<file path="src/rtl/lockstep_ft_ctrl.sv">
// rtl/lockstep_ft_ctrl.sv - lockstep commit comparator with GPR/PC shadow and debug-port recovery.
// Optional recovered-fault counter enabled by LOCKSTEP_FT_ERR_COUNTER_EN.
module lockstep_ft_ctrl #(
   parameter int N_CORES = 2,
   parameter int N_REGS  = 32,
   parameter int HALT_TO = 64,
   parameter int CNT_W   = 8
) (
   input  logic                  clk_i,
   input  logic                  rst_ni,
   input  logic [N_CORES-1:0]    we_i,
   input  logic [N_CORES*5-1:0]  waddr_i,
   input  logic [N_CORES*32-1:0] wdata_i,
   input  logic [31:0]           pc_i,
   input  logic [N_CORES-1:0]    halted_i,
   output logic                  dbg_halt_o,
   output logic                  dbg_resume_o,
   output logic                  dbg_we_o,
   output logic [14:0]           dbg_addr_o,
   output logic [31:0]           dbg_wdata_o,
   output logic                  busy_o,
   output logic                  fatal_o,
   output logic [CNT_W-1:0]      err_count_o
);
   localparam int IW  = $clog2(N_REGS);
   localparam int TW  = $clog2(HALT_TO + 1);
   localparam int LC  = N_CORES - 1;
   localparam bit TMR = (N_CORES == 3);

   typedef enum logic [2:0] {IDLE, HALT, WREG, WPC, RESUME, FATAL} state_t;
   state_t state, state_nx;

   logic [31:0]   shadow [N_REGS];
   logic [31:0]   ckpt_pc;
   logic [IW-1:0] idx;
   logic [TW-1:0] halt_cnt;

   logic          eq01, eq02, eq12;
   logic          mismatch, all_differ, commit_ok;
   logic          sel_we;
   logic [4:0]    sel_addr;
   logic [31:0]   sel_data;

   function automatic logic tup_eq(input logic wa, input logic [4:0] aa, input logic [31:0] da,
                                   input logic wb, input logic [4:0] ab, input logic [31:0] db);
      return (wa == wb) && (!wa || (aa == ab && da == db));
   endfunction

   // LC aliases core 1 in a dual-core build, so eq02/eq12 stay in range and are simply unused
   assign eq01 = tup_eq(we_i[0], waddr_i[4:0], wdata_i[31:0], we_i[1], waddr_i[9:5], wdata_i[63:32]);
   assign eq02 = tup_eq(we_i[0], waddr_i[4:0], wdata_i[31:0],
                        we_i[LC], waddr_i[5*LC +: 5], wdata_i[32*LC +: 32]);
   assign eq12 = tup_eq(we_i[1], waddr_i[9:5], wdata_i[63:32],
                        we_i[LC], waddr_i[5*LC +: 5], wdata_i[32*LC +: 32]);

   always_comb begin
      sel_we     = we_i[0];
      sel_addr   = waddr_i[4:0];
      sel_data   = wdata_i[31:0];
      mismatch   = !eq01;
      all_differ = 1'b0;
      if (TMR) begin
         mismatch   = !(eq01 && eq02);
         all_differ = !eq01 && !eq02 && !eq12;
         if (!eq01 && !eq02 && eq12) begin
            sel_we   = we_i[1];
            sel_addr = waddr_i[9:5];
            sel_data = wdata_i[63:32];
         end
      end
   end

   assign commit_ok = (state == IDLE) && !all_differ && (TMR || !mismatch);

   always_ff @(posedge clk_i or negedge rst_ni) begin
      if (!rst_ni) begin
         for (int i = 0; i < N_REGS; i++) shadow[i] <= '0;
         ckpt_pc <= '0;
      end else begin
         if (state == IDLE && !mismatch) ckpt_pc <= pc_i;
         if (commit_ok && sel_we && sel_addr != 5'd0 && {27'd0, sel_addr} < 32'(N_REGS))
            shadow[sel_addr[IW-1:0]] <= sel_data;
      end
   end

   always_ff @(posedge clk_i or negedge rst_ni) begin
      if (!rst_ni) begin
         state    <= IDLE;
         idx      <= IW'(1);
         halt_cnt <= '0;
      end else begin
         state    <= state_nx;
         halt_cnt <= (state == HALT) ? halt_cnt + 1'b1 : '0;
         idx      <= (state == WREG) ? idx + 1'b1 : IW'(1);
      end
   end

   always_comb begin
      state_nx     = state;
      dbg_halt_o   = 1'b0;
      dbg_resume_o = 1'b0;
      dbg_we_o     = 1'b0;
      dbg_addr_o   = '0;
      dbg_wdata_o  = '0;
      busy_o       = 1'b0;
      fatal_o      = 1'b0;
      case (state)
         IDLE: begin
            if (all_differ)    state_nx = FATAL;
            else if (mismatch) state_nx = HALT;
         end
         HALT: begin
            dbg_halt_o = 1'b1;
            busy_o     = 1'b1;
            if (&halted_i)                         state_nx = WREG;
            else if (halt_cnt == TW'(HALT_TO - 1)) state_nx = FATAL;
         end
         WREG: begin
            dbg_halt_o  = 1'b1;
            busy_o      = 1'b1;
            dbg_we_o    = 1'b1;
            dbg_addr_o  = 15'h400 + 15'({idx, 2'b00});
            dbg_wdata_o = shadow[idx];
            if (idx == IW'(N_REGS - 1)) state_nx = WPC;
         end
         WPC: begin
            dbg_halt_o  = 1'b1;
            busy_o      = 1'b1;
            dbg_we_o    = 1'b1;
            dbg_addr_o  = 15'h2000;
            dbg_wdata_o = ckpt_pc;
            state_nx    = RESUME;
         end
         RESUME: begin
            dbg_resume_o = 1'b1;
            busy_o       = 1'b1;
            state_nx     = IDLE;
         end
         FATAL: begin
            dbg_halt_o = 1'b1;
            fatal_o    = 1'b1;
         end
         default: state_nx = IDLE;
      endcase
   end

`ifdef LOCKSTEP_FT_ERR_COUNTER_EN
   logic [CNT_W-1:0] err_cnt;

   // bumped on entry to RESUME so the new count is visible alongside the resume pulse
   always_ff @(posedge clk_i or negedge rst_ni) begin
      if (!rst_ni)                        err_cnt <= '0;
      else if (state == WPC && !(&err_cnt)) err_cnt <= err_cnt + 1'b1;
   end

   assign err_count_o = (state == FATAL) ? '0 : err_cnt;
`else
   assign err_count_o = '0;
`endif

endmodule

</file>
<file path="config.mk">
export PLATFORM = asap7
export DESIGN_NAME = lockstep_ft_ctrl
export DESIGN_NICKNAME = d
export VERILOG_FILES = /design/src/rtl/lockstep_ft_ctrl.sv
export SDC_FILE = /design/constraint.sdc
export NUM_CORES = 2
export LEC_CHECK = 0
export ABC_CLOCK_PERIOD_IN_PS = 585
export BUFFER_PORTS_ARGS = -buffer_cell BUFx2_ASAP7_75t_R
export CAP_MARGIN = 20
export CORE_MARGIN = 1
export CORE_UTILIZATION = 33
export CORNER = TC
export CTS_BUF_LIST = BUFx8_ASAP7_75t_R
export CTS_CLUSTER_DIAMETER = 20
export DETAILED_ROUTE_END_ITERATION = 8
export PLACE_DENSITY = 0.51
export SLEW_MARGIN = 10
export SYNTH_ARGS = -nofsm -noshare
export SYNTH_HDL_FRONTEND = slang
export SYNTH_SLANG_ARGS = --single-unit
</file>
<file path="constraint.sdc">
# times in ps, capacitances in fF
create_clock -name clk_i -period 585 [get_ports clk_i]
set_clock_uncertainty 15 [all_clocks]
set_input_delay 117 -clock clk_i [delete_from_list [all_inputs] [get_ports clk_i]]
set_output_delay 117 -clock clk_i [all_outputs]
set_load 2 [all_outputs]
</file>
* Yosys cells after proc, flatten, opt, wreduce, memory -nomap -nowiden
Cells that the tools add are included.
Operators by class: $add $sub $neg 3, $lt $le $gt $ge 3, equal/unequal tests 13, muxes and demuxes 20, bitwise gates (word level) 3, reduce and logical (&&, ||, !) cells 15
Operators with widths (count):
- 1024-bit bitwise mux | 1
- 32-bit binary-select mux with 5-bit select | 1
- 32-bit demux with 5-bit select | 1
- 32-bit two-way mux | 3
- 32-bit case mux with 2 select lines | 1
- 32-bit == test | 1
- 14-bit case mux with 2 select lines | 1
- 3-bit case mux with 5 select lines | 1
- 11-bit by 7-bit adder with 12-bit output, first input constant | 1
- 6-bit >= comparator, second input constant | 2
- 3-bit two-way mux | 4
- 5-bit inverter with 6-bit output | 2
- 4-bit OR reduction | 2
- 7-bit by 1-bit adder with 7-bit output, second input constant | 1
- 7-bit by 6-bit == test with 1-bit output, second input constant | 1
- 7-bit two-way mux | 1
- 3-bit by 2-bit == test with 1-bit output, second input constant | 2
- 3-bit == test, second input constant | 2
- 1-bit logical AND | 6
- 6-bit by 1-bit less-than comparator with 1-bit output, second input constant | 1
- 5-bit by 1-bit adder with 5-bit output, second input constant | 1
- 5-bit == test | 1
- 5-bit == test, second input constant | 1
- 1-bit two-way mux | 5
- 14 further kinds | 14
Storage, ports and cells: register bits after elaboration 1071, input port bits 112, word-level logic and storage cells 93

* Logic depth before layout (Yosys ltp)
depth in word-level cells 7, gate-level depth with buffers 10, gate-level depth less buffers 7

* Worst setup path before layout
Ideal clock, no wire load.
path type input -> register, start input port wdata_i[55], end register shadow[803] (netlist bit), arrival 429.4 ps, data required time 551.2 ps, slack 121.8 ps, stages 10, path buffers 3, cell sequence XOR2x2 OR4x1 OR4x1 OR5x1 BUFx3 OR3x1 BUFx3 BUFx6f NAND2x1 OA21x2
On the way: word-level cells in the longest chain between the ends 7
RTL lines:
- start, declared | RTL line 13 | input logic [N_CORES*32-1:0] wdata_i,
- 32-bit == test
- 1-bit logical AND
- 1-bit logical OR
- 1-bit logical AND
- 1-bit logical AND | RTL line 73 | assign commit_ok = (state == IDLE) && !all_differ && (TMR || !mismatch);
- 1-bit logical AND (2 in series) | RTL line 81 | if (commit_ok && sel_we && sel_addr != 5'd0 && {27'd0, sel_addr} < 32'(N_REGS))
- end signal, assigned by index | RTL line 82 | shadow[sel_addr[IW-1:0]] <= sel_data;
- end, declared | RTL line 33 | logic [31:0] shadow [N_REGS];
Every way passes these cells. A chain may end at the register's enable or synchronous reset.

* Final worst setup path
start register idx[0], end output port dbg_wdata_o[1]
On the way: word-level cells in the longest chain between the ends 5
RTL lines:
- start, declared | RTL line 35 | logic [IW-1:0] idx;
- start signal, assigned | RTL line 94 | idx <= (state == WREG) ? idx + 1'b1 : IW'(1);
- 5-bit inverter with 6-bit output (not written as such) | RTL line 123 | dbg_wdata_o = shadow[idx];
- 32-bit binary-select mux with 5-bit select | RTL line 123
- 32-bit two-way mux (not written as such) (2 in series) | RTL line 123
- 32-bit case mux with 2 select lines | RTL line 107 | case (state)
- end, declared | RTL line 20 | output logic [31:0] dbg_wdata_o,
Every way passes these cells. The select of a mux whose other input is x is not followed.

==> flow_summary_export.csv <==
group,metric,value,unit
status,status,"finished, violations left",
status,violations,"negative setup slack",
floorplanning,dieArea,2665,um2
grt,grt_max_degree,102,
grt,grt.m4_usage,0.02196,
grt,grt_use_m2,0.2548,
yosys,ys.flop_type,"DFFASRHQNx1",
sta,finalSetupViolCount,32,
grt,grt_busiest_layer,"M2",
min_path,hp-class,"in2reg",
clocking,clock_path_buffers,3,
run,max-cap-violations,0,
clocking,cts_max_level,4,
min_path,whs_path_depth,2,
layout,drive_gt1_frac,0.3200,
layout,final_cell_area,920.5,um2
clocking,cts_buffers,137,
grt,gr-usage-m3,0.2122,
detailed_routing,final_antenna_net_count,0,
setup_path,worst_setup_path_end_kind,"output port",
sta,drv_slew,0,
layout,diodes,0,
yosys,synth.top_cells.by_area,"DFFASRHQNx1 (48%), OA21x2 (12%), NAND2x1 (11%)",
setup_path,start_kind,"flop",
detailed_routing,drt_pass1_iterations,4,
layout,n_fill_cell,11889,
detailed_routing,vias,59486,
grt,grt_overflow,0,
grt,grt.total_usage,0.1050,
clocking,root_buffer,"BUFx8",
yosys,synthesis.area,812.5,um2
sta,worst_slew_pin_slew,290.1,ps
setup_path,cp_max_fo,27,
pwr,powerDensity,5824,nW/um2
setup_path,crit_slowest_cell,"DFFASRHQNx1",
setup_path,crit_chain,"BUFx10, BUFx12f, BUFx16f, AND2x4, AO21x1, OA21x2, OAI21x1, AND3x1, OA21x2, AO221x1, BUFx3",
yosys,syn_inst,5633,
floorplanning,ios,172,
setup_path,worstPathRequired,453,ps
floorplanning,die_h,51.62,um
placement,place.detailed.hpwl,14.67,mm
setup_path,worstRegToRegCells,8,
grt,grt_pass1_wl,33.75,mm
placement,pre_cts_slack,0.05107,ps
sta,fin_crit,635.2,ps
sta,hold_viol_final,0,
pwr,peakVddDrop,2.734,mV
floorplanning,rows,183,
floorplanning,start_util,0.3317,
clocking,clkLatencyLatePin,110,ps
floorplanning,die_width,51.62,um
sta,finalCritPeriodShare,1.086,
clocking,cts_tree,"built",
setup_path,critical_path_arrival,503,ps
floorplanning,fp.coreArea,2449,um2
detailed_routing,wire_per_inst,3.366,um
setup_path,cpPeakStageDelay,73,ps
yosys,synth_most_common_cell,"NAND2x1",
layout,synthToLayoutAreaGrowth,13.29,%
layout,final_core_util,0.3758,
setup_path,cp_common_cell,"OA21x2",
placement,port_buffers,155,
placement,gp_congestion,0.5938,
yosys,avgSynthCellArea,0.1442,um2
grt,first_global_vias,49995,
sta,slew_headroom,0.09355,
setup_path,worstSetupPathType,"reg2out",
pwr,power_leakage,881.7,nW
layout,final_cells,7346,
yosys,ys_warn_count,1,
detailed_routing,wirelength,24.73,mm
yosys,synth-seq-cells,1039,
detailed_routing,drtIter0Drc,1368,
yosys,async_flop_share,1.000,
clocking,cts.sinks,1039,
yosys,netlist.area_leader.share,0.4848,
placement,post_dp_cell_area,867.3,um2
sta,rsz0062_at_grt,"true",
yosys,synthTopCellsByCount,"NAND2x1 (1,067), DFFASRHQNx1 (1,039), OA21x2 (948)",
sta,finalWorstSetupSlack,-50.17,ps
placement,place_inst,7001,
sta,max_freq,1574,MHz
detailed_routing,viasPerCell,8.098,
yosys,synth_area_leader_cell,"DFFASRHQNx1",
yosys,ys_seq_area_frac,0.4848,
layout,nets,6901,
clocking,cts.clk_slew.worst_paths,15,ps
yosys,ys_types,33,
detailed_routing,drc_errors,0,
-- path summary, 6_finish.rpt --
| path | slack (ps) | start | endpoint |
|---|---|---|---|
| max | -50 | idx[0] | dbg_wdata_o[1] |
| max in group asynchronous | 320 | rst_ni | shadow[294] |
| max reg2reg | 131 | state[2] | shadow[181] |
| min | 19 | pc_i[13] | ckpt_pc[13] |
| min reg2reg | 55 | shadow[972] | shadow[972] |
| min in group asynchronous | 28 | rst_ni | shadow[864] |
-- worst max-delay path: cells and delay by family (launching register included) --
family	cells	cell delay [ps]
compound gates	5	109
buf+inv	4	114
simple gates	2	64
flops	1	73
-- through the flow --
stage	hold WS [ps]	setup TNS (ps)	power [W]
final	18.52	-1364	0.005361
after global placement	54.43	0	0.003421
after CTS	1.406	-1460	0.005235
after global routing	5.638	-1965	0.005526
after floorplan	52.12	0	0.003109
after detailed placement	54.45	0	0.003421
-- per-layer routing --
layer / share of wire / up-vias / wire [um]
M5: 0.033 / 2 / 818
M1: - / 19974 / -
M3: 0.49 / 3485 / 12050
M6: 0 / 0 / 0
M2: 0.39 / 35586 / 9690
M7: 0 / - / 0
M4: 0.088 / 439 / 2169
-- registers in the layout (all words and copies together) (netlist names) --
signal / flops
halt_cnt: 7
ckpt_pc: 32
shadow: 992
idx: 5
state: 3
-- repair_timing --
| item | in CTS | in global routing |
|---|---|---|
| cloned | 6 | 28 |
| gates resized for setup | 88 | 130 |
| hold buffers | 32 | 0 |
| hold endpoints to repair | 66 | 0 |
| setup buffers | 8 | 34 |
| endpoints found under the setup margin | 32 | 32 |
| pin swaps | 7 | 63 |
-- cells by family (layout without fill, tap and decap cells) --
logic type / after synthesis / count (layout) / synth area share
AO/OA/AOI/OAI: 1870 / 1870 / 0.2379
AND/OR/NAND/NOR: 1815 / 1815 / 0.1958
flip-flops: 1039 / 1039 / 0.4848
buffers and inverters: 876 / 1078 / 0.07526
XOR/XNOR: 31 / 31 / 0.006119
other: 2 / 1055 / 0.0001077
-- report_power, final --
part | switching [W] | internal [W] | total, W | leakage, nW
logic | 0.000818 | 0.000684 | 0.00150 | 626
registers | 0.0000894 | 0.00200 | 0.00209 | 214
clock network | 0.000820 | 0.000947 | 0.00177 | 41.5
total | 0.00173 | 0.00363 | 0.00536 | 882
-- cells in the final DEF, fill, tap and decap left out, types with 8 or more instances in the layout --
cell | Yosys | final
INVx2 | 0 | 10
AND2x2 | 235 | 220
OAI21x1 | 97 | 97
TIEHIx1 | 1 | 1039
BUFx2 | 384 | 159
AND3x1 | 72 | 72
TIELOx1 | 1 | 16
AND2x4 | 0 | 15
BUFx3 | 90 | 188
BUFx8 | 0 | 167
NOR2x1 | 241 | 241
OR4x1 | 12 | 12
OAI22x1 | 22 | 22
XOR2x2 | 29 | 29
BUFx12f | 3 | 39
INVx3 | 0 | 8
AO221x1 | 34 | 30
BUFx16f | 0 | 11
AO32x1 | 33 | 33
BUFx6f | 40 | 85
OA211x2 | 269 | 269
NAND2x1 | 1067 | 1066
DFFASRHQNx1 | 1039 | 1039
BUFx10 | 0 | 11
AO21x1 | 453 | 452
OR3x1 | 178 | 178
OA21x2 | 948 | 948
INVx1 | 318 | 369
-- layout make-up --
type                    instances  area, um2  share of cell area
clock buffers                 159      27.82             0.03022
clock inverters                79      4.316            0.004689
inverters                     318      14.17             0.01540
multi-input cells            3716      358.4              0.3894
flip-flops and latches       1039      393.9              0.4279
well taps                     458      13.36             0.01451
tie cells                    1055      46.15             0.05013
repair buffers                520      62.23             0.06760
repair inverters                2     0.1750           0.0001901
No activity file was read; power rests on OpenSTA's default activity.
